**src/rtl/conv_result_writer.sv**
```systemverilog
// Convolution result writer: normalises, saturates and stores output
// pixels in raster order into the filtered-image RAM.
module conv_result_writer #(
  parameter int IMG_SIZE  = 256,
  parameter int KER_SIZE  = 3,
  parameter int OUT_PITCH = 256,
  parameter int ACC_W     = 20,
  parameter int SHIFT     = 4
) (
  input  logic             clk_i,
  input  logic             rst_i,
  input  logic             start_i,
  input  logic             pix_valid_i,
  input  logic [ACC_W-1:0] pix_acc_i,
  output logic             wr_en_o,
  output logic [15:0]      wr_addr_o,
  output logic [7:0]       wr_data_o,
  output logic             busy_o,
  output logic             done_o,
  output logic [15:0]      sat_count_o
);

  localparam int OUT_W = IMG_SIZE - KER_SIZE + 1;
  localparam int SW    = ACC_W - SHIFT;
  localparam logic signed [SW-1:0] MAXV = SW'(255);

  typedef enum logic [1:0] {IDLE, RUN, DONE} state_t;

  state_t state_q, state_d;

  logic [15:0] col_q, col_d;
  logic [15:0] row_q, row_d;
  logic [15:0] base_q, base_d;
  logic [15:0] sat_q, sat_d;
  logic [15:0] addr_q, addr_d;
  logic [7:0]  data_q, data_d;
  logic        wen_q, wen_d;

  logic signed [SW-1:0] s_w;
  logic lo_w, hi_w, acc_w;
  logic last_col_w, last_w;

  // Full-width shifted value so the clamp never sees a truncated result
  assign s_w  = pix_acc_i[ACC_W-1:SHIFT];
  assign lo_w = s_w[SW-1];
  assign hi_w = !s_w[SW-1] && (s_w > MAXV);

  assign acc_w      = (state_q == RUN) && pix_valid_i;
  assign last_col_w = (col_q == 16'(OUT_W - 1));
  assign last_w     = last_col_w && (row_q == 16'(OUT_W - 1));

  always_ff @(posedge clk_i) begin
    if (rst_i) begin
      state_q <= IDLE;
      col_q   <= '0;
      row_q   <= '0;
      base_q  <= '0;
      sat_q   <= '0;
      addr_q  <= '0;
      data_q  <= '0;
      wen_q   <= 1'b0;
    end else begin
      state_q <= state_d;
      col_q   <= col_d;
      row_q   <= row_d;
      base_q  <= base_d;
      sat_q   <= sat_d;
      addr_q  <= addr_d;
      data_q  <= data_d;
      wen_q   <= wen_d;
    end
  end

  always_comb begin
    state_d = state_q;
    unique case (state_q)
      IDLE:    if (start_i) state_d = RUN;
      RUN:     if (acc_w && last_w) state_d = DONE;
      DONE:    if (start_i) state_d = RUN;
      default: state_d = IDLE;
    endcase
  end

  always_comb begin
    col_d  = col_q;
    row_d  = row_q;
    base_d = base_q;
    sat_d  = sat_q;
    addr_d = addr_q;
    data_d = data_q;
    wen_d  = 1'b0;
    if (state_q != RUN && start_i) begin
      col_d  = '0;
      row_d  = '0;
      base_d = '0;
      sat_d  = '0;
    end
    if (acc_w) begin
      wen_d  = 1'b1;
      addr_d = base_q + col_q;
      if (lo_w)      data_d = 8'd0;
      else if (hi_w) data_d = 8'd255;
      else           data_d = s_w[7:0];
      if ((lo_w || hi_w) && sat_q != 16'hFFFF)
        sat_d = sat_q + 16'd1;
      // Row base is a running sum; no multiplier
      if (last_col_w) begin
        col_d  = '0;
        row_d  = row_q + 16'd1;
        base_d = base_q + 16'(OUT_PITCH);
      end else begin
        col_d = col_q + 16'd1;
      end
    end
  end

  assign wr_en_o     = wen_q;
  assign wr_addr_o   = addr_q;
  assign wr_data_o   = data_q;
  assign busy_o      = (state_q == RUN);
  assign done_o      = (state_q == DONE);
  assign sat_count_o = sat_q;

endmodule
```
**config.mk**
```make
export PLATFORM = ihp-sg13g2
export DESIGN_NAME = conv_result_writer
export DESIGN_NICKNAME = d
export VERILOG_FILES = /design/src/rtl/conv_result_writer.sv
export SDC_FILE = /design/constraint.sdc
export NUM_CORES = 1
export LEC_CHECK = 0
export ABC_AREA = 1
export BUFFER_PORTS_ARGS = -buffer_cell sg13g2_buf_2
export CAP_MARGIN = 40
export CORE_ASPECT_RATIO = 1.4
export CORE_MARGIN = 24
export CORE_UTILIZATION = 53
export CTS_CLUSTER_DIAMETER = 30
export DETAILED_ROUTE_END_ITERATION = 7
export PLACE_DENSITY = 0.78
export SKIP_CTS_REPAIR_TIMING = 1
export SYNTH_ARGS = -nofsm -noshare
export SYNTH_HDL_FRONTEND = slang
export SYNTH_SLANG_ARGS = --single-unit
```
**constraint.sdc**
```tcl
create_clock -name clk_i -period 1.81 [get_ports clk_i]
set_clock_uncertainty 0.05 [all_clocks]
set_input_delay 0.0905 -clock clk_i [delete_from_list [all_inputs] [get_ports clk_i]]
set_output_delay 0.0905 -clock clk_i [all_outputs]
set_load 0.005 [all_outputs]
```
==> flow_summary.json, run 1 <==
{
  "finalPower_mw": 4.90,
  "worstMarginPinSlew_ps": 347,
  "period_needed_ps": 1980,
  "firstDrtPassIters": 4,
  "rows": 40,
  "cpMaxStageDelayCell": "dfrbpq_2",
  "wl_metal2_mm": 11.1,
  "critPathKind": "reg2reg",
  "p_per_area_nw_per_um2": 412,
  "gp_congestion": 0.491,
  "finalHoldViolations": 1,
  "clock.fmax_mhz": 505,
  "grt_overflow": 0,
  "finalCritPeriodShare_pct": 109,
  "startpoint": "col_q[0]",
  "clockRootBuffer": "buf_8",
  "die_area_um2": 32300,
  "ys_seq_elements": 91,
  "rsz0062_at_grt": "true",
  "wl_metal4_um": 986,
  "cts_buffers": 17,
  "nets": 919,
  "required_ps": 1940,
  "cts.sinks": 91,
  "violations": "hold timing, fanout limit, setup timing",
  "crit_top_cell": "nand2_2",
  "drv_fanout": 1,
  "vias": 4889,
  "ys_top_cells_by_area": "dfrbpq_1 49%, nand2_1 8.8%, a21oi_1 5.8%",
  "synth_top_cell_by_area": "dfrbpq_1",
  "synth_seq_area_share_pct": 48.8,
  "core_um2": 16800,
  "fp.dieW_um": 159,
  "metal3_length_mm": 6.01,
  "yosysTopAreaCellShare_pct": 48.8,
  "initialDrtViolationCount": 274,
  "clk_path_buf_depth": 2,
  "cp-end-kind": "flop",
  "utilization_pct": 71.0,
  "startpoint_type": "flop",
  "setup-violations-final": 4,
  "final_area_um2": 11900,
  "drive_gt1_share_pct": 18.3,
  "wire_per_inst_um": 20.2,
  "clk_pin_slew_ps": 30,
  "endpoint": "wr_addr_o[15]",
  "ys_types": 34,
  "ir_drop_mv": 7.31,
  "arrival_ps": 2110,
  "start_util_pct": 54.5,
  "drc": 0,
  "hp-class": "in2reg",
  "hpwl_mm": 13.7,
  "synthCells": 632,
  "tns_ps": -468,
  "drv_slew": 0,
  "crit-reg2reg-launch": "col_q[0]",
  "clk_latency_ps": 300,
  "nWellTaps": 0,
  "antenna_found_initial": 0,
  "ant_nets": 0,
  "outcome": "finished, violations left",
  "htree_levels": 4,
  "grt_pass1_wl_mm": 27.6,
  "grt_util_all_layers_pct": 7.28,
  "die_h_um": 203,
  "cts_tree": "built",
  "r2r_end": "wr_addr_o[15]",
  "relSlewSlack_pct": 86.2,
  "grt_pass1_vias": 4431,
  "holdWs_ps": -0.951,
  "netlist_area_um2": 9140,
  "fin_ws_ps": -171,
  "r2r_slack_ps": -170,
  "vias_per_cell": 5.44,
  "ys_top_cells_by_count": "111 x nand2_1, 91 x dfrbpq_1, 72 x inv_1, 58 x a21oi_1, 52 x nor2_1",
  "top_level_ports": 67,
  "ys.flop_type": "dfrbpq_1",
  "p_leak_nw": 369,
  "min_path_cells": 4,
  "cp_max_fo": 4,
  "wl_mm": 18.1,
  "grt_max_degree": 17,
  "maxCapViolations": 0,
  "syn2layout_area_growth_pct": 30.1,
  "n_antenna_cell": 0,
  "dpl-instance-area_um2": 10700,
  "yosysWarnings": 1,
  "port_buffers": 62,
  "yosysMostFrequentCell": "nand2_1",
  "reg2regPathDepth": 20,
  "path_cells": "nand2_2 > inv_2 > a21oi_2 > nand2_2 > nand3_1 > nand3_1 > nand3_1 > nand2_2 > nand3_1 > nand2_2 > nand3_1 > nand2_2 > nand3_1 > nand2_2 > nand3_1 > nand2_2 > nand2_2 > nand2b_2 > nor2b_2 > nor2b_2",
  "postSynthAreaPerCell_um2": 14.5,
  "crit_path_max_incr_delay_ps": 200
}
-- power breakdown --
part | switching, mW | internal, mW
combinational | 0.118 | 0.0696
sequential | 0.0105 | 2.76
clock | 0.608 | 1.33
total | 0.736 | 4.16
-- worst max-delay path, delay by kind of cell, from the launching register on --
family          cells  cell delay, ps
compound gates      1              70
buf+inv             1              30
flops               1             200
simple gates       18            1520
-- sequential cells by signal, summed over array words and instances (netlist names) --
name,cells
row_q,16
sat_count_o,16
base_q,16
wr_data_o,8
col_q,16
wr_addr_o,16
state_q,2
wr_en_o,1
-- layout make-up --
type,instances,area [um2]
clock buffers,17,749
clock inverters,5,27.2
fillers,808,4860
inverters,90,544
multi-input cells,430,3990
flip-flops and latches,91,4470
tie cells,91,660
repair buffers,174,1460
-- worst min path at each step --
| stage | slack [ps] | endpoint | from |
|---|---|---|---|
| 2_1_floorplan | 120 | wr_en_o | rst_i |
| 3_3_place_gp | 220 | base_q[6] | base_q[6] |
| 3_5_place_dp | 230 | base_q[5] | base_q[5] |
| 4_1_cts | -50 | sat_count_o[12] | rst_i |
| 5_1_grt | 5 | wr_data_o[6] | pix_acc_i[10] |
| 6_report | -1 | wr_data_o[7] | pix_acc_i[11] |
-- kinds of logic after synthesis --
kind of cell | Yosys count | synth area share, %
AO/OA/AOI/OAI | 105 | 11.5
XOR/XNOR | 9 | 1.43
buffers and inverters | 110 | 8.47
flip-flops | 91 | 48.8
other | 1 | 0.0794
AND/OR/NAND/NOR | 316 | 29.7
-- metrics by stage --
| stage | std cells | setup WS, ps |
|---|---|---|
| CTS | 868 | -146 |
| detailed placement | 846 | -110 |
| finish | 898 | -171 |
| floorplan | 722 | 31.0 |
| global route | 898 | -348 |
| global placement | 846 | -10.7 |
-- layout by cell type (no fill, tap or decap), types with 15 or more instances in the layout --
cell type  instances
nand2_1          104
buf_1            100
tiehi             91
dfrbpq_1          85
inv_1             75
buf_2             66
a21oi_1           58
nor2_1            47
nor3_1            29
nand2b_1          28
nand3_1           27
nand2_2           24
o21ai_1           21
nor2_2            17
buf_16            16
inv_2             15
-- per-layer routing --
| layer | share of wire (%) | GRT usage [%] | vias up |
|---|---|---|---|
| Metal3 | 33 | 8.69 | 170 |
| Metal5 | 0 | 0 | - |
| Metal1 | - | - | 2583 |
| Metal2 | 61 | 21.7 | 2136 |
| Metal4 | 5.4 | 0.346 | 0 |
(Power assumes the default switching activity.)
==> run 2, diff against run 1 <==
--- a/config.mk
+++ b/config.mk
@@ -9,7 +9,6 @@
 export BUFFER_PORTS_ARGS = -buffer_cell sg13g2_buf_2
 export CAP_MARGIN = 40
 export CORE_ASPECT_RATIO = 1.4
-export CORE_MARGIN = 24
 export CORE_UTILIZATION = 53
 export CTS_CLUSTER_DIAMETER = 30
 export DETAILED_ROUTE_END_ITERATION = 7
==> flow_summary.json, run 2 (synthesis gave the netlist of run 1 again) <==
{
  "outcome": "finished, violations left",
  "violations": "fanout limit, setup timing",
  "multiInputGateArea_um2": 4010,
  "period_needed_ps": 2050,
  "nets": 936,
  "vias": 4992,
  "nWellTaps": 0,
  "cp_max_fo": 4,
  "critPathKind": "reg2reg",
  "die_area_um2": 27800,
  "fin_ws_ps": -240,
  "core_um2": 16700,
  "antenna_found_initial": 0,
  "ant_nets": 0,
  "fillers": 784,
  "regArea_um2": 4470,
  "fin_cells": 915,
  "hpwl_mm": 13.4,
  "drv_slew": 0,
  "layout_commonest_cell": "buf_1",
  "wl_mm": 18.2,
  "wl_metal4_mm": 1.03,
  "n_antenna_cell": 0,
  "cpMaxStageDelayCell": "dfrbpq_2",
  "ir_drop_mv": 8.38,
  "crit_family": "buffers and inverters",
  "maxCapViolations": 0,
  "drc": 0,
  "arrival_ps": 2170,
  "clk_pin_slew_ps": 30,
  "crit_path_max_incr_delay_ps": 190,
  "clockPowerShare_pct": 39.6,
  "wl_metal2_mm": 11.0,
  "rows": 40,
  "clockRootBuffer": "buf_8",
  "syn2layout_area_growth_pct": 31.3,
  "gp_congestion": 0.484,
  "finalCritPeriodShare_pct": 113,
  "grt_pass1_vias": 4615,
  "drv_fanout": 1,
  "numPlacedInstances": 853,
  "port_buffers": 62,
  "wire_per_inst_um": 19.9,
  "p_leak_nw": 360,
  "finalHoldViolations": 0,
  "startpoint_type": "flop",
  "drive_gt1_share_pct": 18.5,
  "hp-class": "in2reg",
  "cts_tree": "built",
  "path_buf_inv": 21,
  "p_seq_share_pct": 56.6,
  "swShare_pct": 15.2,
  "p_comb_share_pct": 3.8,
  "setup-violations-final": 4,
  "cts_buffers": 17,
  "utilization_pct": 72.0,
  "grt_overflow": 0,
  "tns_ps": -439,
  "rsz0062_at_grt": "true",
  "p_switching_mw": 0.744,
  "metal3_length_mm": 6.12,
  "cts.sinks": 91,
  "htree_levels": 4,
  "initialDrtViolationCount": 315,
  "clk_path_buf_depth": 2,
  "die_h_um": 190,
  "required_ps": 1930,
  "grt_max_degree": 17,
  "crit_top_cell": "buf_1",
  "grt_pass1_wl_mm": 27.6,
  "vias_per_cell": 5.46,
  "p_per_area_nw_per_um2": 408,
  "worstMarginPinSlew_ps": 348,
  "intPower_mw": 4.16,
  "relSlewSlack_pct": 86.1,
  "top_level_ports": 67,
  "path_cells": "nand2_2 > buf_1 > buf_1 > buf_1 > buf_1 > buf_1 > buf_1 > buf_1 > buf_1 > buf_1 > buf_1 > buf_1 > buf_1 > buf_1 > buf_1 > buf_1 > buf_1 > buf_1 > buf_1 > buf_1 > buf_1 > buf_1 > xnor2_1 > a21oi_1",
  "cp-end-kind": "flop",
  "firstDrtPassIters": 4,
  "start_util_pct": 54.8,
  "clock.fmax_mhz": 488,
  "grt_util_all_layers_pct": 8.51,
  "mostFrequentLayoutCells": "120 x buf_1, 107 x nand2_1, 91 x tiehi, 87 x dfrbpq_1, 73 x inv_1",
  "place_ws_ps": -62.9,
  "fp.dieW_um": 146,
  "clk_latency_ps": 300
}
## run 2: metal layers
metal	GRT usage, %	vias to the layer above	part of all wire (%)
Metal5	0	-	0.34
Metal4	0.316	6	5.7
Metal3	10.6	169	34
Metal2	25.0	2197	60
Metal1	-	2620	-
## run 2: final timing paths
check	startpoint	cells after the start	slack, ps	to
hold / removal	pix_acc_i[5]	4	2	wr_data_o[1]
setup / recovery	col_q[0]	24	-240	wr_addr_o[1]
hold reg to reg	base_q[4]	1	240	base_q[4]
setup reg to reg	col_q[0]	24	-240	wr_addr_o[1]
## run 2: cell type report
class                      instances  share of cell area [%]
inverter                          90                    4.56
tie                               91                    5.50
clock buffer                      17                    6.24
sequential                        91                    37.2
multi-input combinational        430                    33.4
timing repair buffer             191                    12.9
clock inverter                     5                   0.227
## run 2: worst reg2reg max path: stages, from the launching register on
cell and delay [ps]:
dfrbpq_2 190, nand2_2 40, buf_1 80, buf_1 70, buf_1 60, buf_1 60
buf_1 60, buf_1 60, buf_1 70, buf_1 60, buf_1 60, buf_1 70
buf_1 60, buf_1 70, buf_1 80, buf_1 90, buf_1 80, buf_1 80
buf_1 80, buf_1 80, buf_1 70, buf_1 60, buf_1 70, xnor2_1 90
a21oi_1 70
## run 2: power groups by stage
stage / combinational [mW] / clock, mW / sequential (mW)
5_1_grt: 0.208 / 2.06 / 2.78
2_1_floorplan: 0.106 / 0 / 2.80
3_5_place_dp: 0.172 / 0 / 2.80
4_1_cts: 0.173 / 1.97 / 2.78
3_3_place_gp: 0.168 / 0 / 2.80
6_report: 0.185 / 1.94 / 2.78
## run 2: per-stage QoR
step,hold WS [ps],cell area (um2),total power [mW]
floorplan,121,9810,2.90
global placement,225,10800,2.97
detailed placement,230,10800,2.97
CTS,-35.7,11600,4.92
global route,2.14,12000,5.04
finish,2.20,12000,4.91
==> run 3, diff against run 2 <==
--- a/config.mk
+++ b/config.mk
@@ -5,7 +5,7 @@
 export SDC_FILE = /design/constraint.sdc
 export NUM_CORES = 1
 export LEC_CHECK = 0
-export ABC_AREA = 1
+export ABC_AREA = 0
 export BUFFER_PORTS_ARGS = -buffer_cell sg13g2_buf_2
 export CAP_MARGIN = 40
 export CORE_ASPECT_RATIO = 1.4
@@ -17,3 +17,4 @@
 export SYNTH_ARGS = -nofsm -noshare
 export SYNTH_HDL_FRONTEND = slang
 export SYNTH_SLANG_ARGS = --single-unit
+export TNS_END_PERCENT = 100
==> flow_summary.json, run 3 <==
{
  "yosysTopAreaCellShare_pct": 47.6,
  "synth_seq_area_share_pct": 47.6,
  "firstDrtPassIters": 4,
  "hpwl_mm": 13.3,
  "syn2layout_area_growth_pct": 24.8,
  "cp_max_fo": 3,
  "use_metal4_pct": 0.131,
  "violations": "fanout limit",
  "synth-xor-area-share_pct": 6.20,
  "worstMarginPinSlew_ps": 339,
  "wl_metal2_mm": 10.4,
  "ys_top_cells_by_count": "91 x dfrbpq_1, 83 x nor2_1, 65 x a21oi_1, 53 x nand2_1",
  "grt_max_degree": 17,
  "cpMaxStageDelayCell": "dfrbpq_2",
  "ys.flop_type": "dfrbpq_1",
  "dpl-instance-area_um2": 10600,
  "drv_fanout": 1,
  "vias_per_cell": 5.65,
  "yosysWarnings": 1,
  "ant_nets": 0,
  "nWellTaps": 0,
  "top_usage_layer": "Metal2",
  "cp-end-kind": "flop",
  "grt_util_all_layers_pct": 8.57,
  "p_leak_nw": 414,
  "crit_top_cell": "a21oi_2",
  "hp-class": "in2reg",
  "startpoint": "base_q[0]",
  "cts_buffers": 17,
  "global_route.usage.metal3_pct": 10.8,
  "use_metal2_pct": 25.2,
  "synthCells": 613,
  "yosys.area_share.simple_pct": 27.9,
  "nets": 846,
  "period_needed_ps": 1770,
  "fillers": 871,
  "clock.fmax_mhz": 565,
  "outcome": "finished, violations left",
  "grt_overflow": 0,
  "clk_path_buf_depth": 2,
  "synth_comb_area_leader": "simple AND/OR/NAND/NOR gates",
  "wl_mm": 17.4,
  "mostFrequentLayoutCells": "91 x tiehi, 81 x nor2_1, 79 x dfrbpq_1, 79 x buf_1, 67 x buf_2",
  "ys_top_cells_by_area": "dfrbpq_1 48%, nor2_1 6.4%, a21oi_1 6.3%",
  "path_cells": "and2_2 > nand3_1 > a21oi_2 > o21ai_1 > buf_2 > a221oi_1 > a221oi_1 > o21ai_1 > a21oi_2 > a21oi_2 > and3_1 > nor3_2",
  "crit_path_max_incr_delay_ps": 200,
  "hold_path_startpoint": "pix_acc_i[6]",
  "gp_congestion": 0.519,
  "clk_pin_slew_ps": 30,
  "synth_mux_area_share_pct": 0.775,
  "relSlewSlack_pct": 86.5,
  "drc": 0,
  "core_um2": 17300,
  "netlist_area_um2": 9370,
  "drv_slew": 0,
  "cts_tree": "built",
  "arrival_ps": 1890,
  "wire_per_inst_um": 21.1,
  "vias": 4662,
  "finalCritPeriodShare_pct": 97.7,
  "antenna_found_initial": 0,
  "p_per_area_nw_per_um2": 417,
  "maxCapViolations": 0,
  "die_area_um2": 28300,
  "setup-violations-final": 0,
  "final_area_um2": 11700,
  "metal3_length_mm": 6.28,
  "rsz0062_at_grt": "true",
  "htree_levels": 4,
  "grt_pass1_wl_mm": 27.8,
  "finalPower_mw": 4.87,
  "required_ps": 1930,
  "die_h_um": 192,
  "wl_metal4_um": 769,
  "finalHoldViolations": 0,
  "postSynthAreaPerCell_um2": 15.3,
  "ys_seq_elements": 91,
  "initialDrtViolationCount": 270,
  "drive_gt1_share_pct": 14.9,
  "start_util_pct": 54.0,
  "synth_top_cell_by_area": "dfrbpq_1",
  "synth_compound_area_share_pct": 11.8,
  "n_antenna_cell": 0,
  "cts.sinks": 91,
  "startpoint_type": "flop",
  "yosysMostFrequentCell": "dfrbpq_1",
  "clockRootBuffer": "buf_8",
  "layout_commonest_cell": "tiehi",
  "port_buffers": 62,
  "ir_drop_mv": 9.08,
  "crit-reg2reg-launch": "base_q[0]",
  "grt_pass1_vias": 4407,
  "top_level_ports": 67,
  "ys_types": 34,
  "rows": 41,
  "clk_latency_ps": 300,
  "critPathKind": "reg2reg",
  "fp.dieW_um": 147
}
[run 3: cell types whose count changed in the layout (fill, tap and decap cells not counted), moves of 21 or more]
| cell | change |
|---|---|
| and2_1 | +25 |
| nand2_1 | -55 |
| buf_1 | -41 |
| inv_1 | -55 |
| nor2_1 | +40 |
| xnor2_1 | +21 |
[run 3: cell families (layout without fill, tap and decap cells)]
family / Yosys count / count (layout)
AO/OA/AOI/OAI: 115 / 115
multiplexers: 4 / 4
AND/OR/NAND/NOR: 300 / 300
XOR/XNOR: 40 / 40
other: 1 / 91
buffers and inverters: 62 / 184
flip-flops: 91 / 91
[run 3: path summary, 6_finish.rpt]
check,end,slack [ps],cells after the start
worst min-delay path,wr_data_o[2],20,5
worst max-delay path,wr_addr_o[15],40,12
worst max register to register,wr_addr_o[15],40,12
worst min register to register,wr_addr_o[12],240,2
[run 3: area by class of cell]
type                       count  area, um2  area share, %
clock inverter                 5       27.2          0.233
tie                           91        660           5.65
multi-input combinational    459       4460           38.2
clock buffer                  17        749           6.41
sequential                    91       4480           38.3
inverter                      13       70.8          0.606
timing repair buffer         149       1240           10.6
[run 3: layer usage]
metal	share of wire [%]	up-vias
Metal1	-	2462
Metal2	60	2053
Metal3	36	147
Metal4	4.4	0
Metal5	0	-
[run 3: per-stage QoR]
step / hold WS (ps) / util (%) / TNS (ps) / cells / setup WS, ps
2_1_floorplan: 177 / - / 0 / 703 / 17.9
3_3_place_gp: 231 / 61.2 / 0 / 783 / 42.2
3_5_place_dp: 235 / 61.2 / -20.0 / 783 / -20.0
4_1_cts: -84.9 / 65.7 / -78.3 / 805 / -78.3
5_1_grt: 13.1 / 67.4 / -207 / 825 / -103
6_report: 16.0 / 67.4 / 0 / 825 / 41.4
[run 3: report_power, final]
group          internal, mW  total, mW  switching (mW)
Clock                  1.33       1.94           0.607
Combinational        0.0561      0.175           0.118
Sequential             2.75       2.76         0.00743
[run 3: worst max-delay path, delay by kind of cell, from the launching register on]
kind                   cells  cell delay (ps)
and+or+nand+nor            4              440
DFF                        1              200
buffers and inverters      1              110
AOI/OAI and AO/OA          7              880
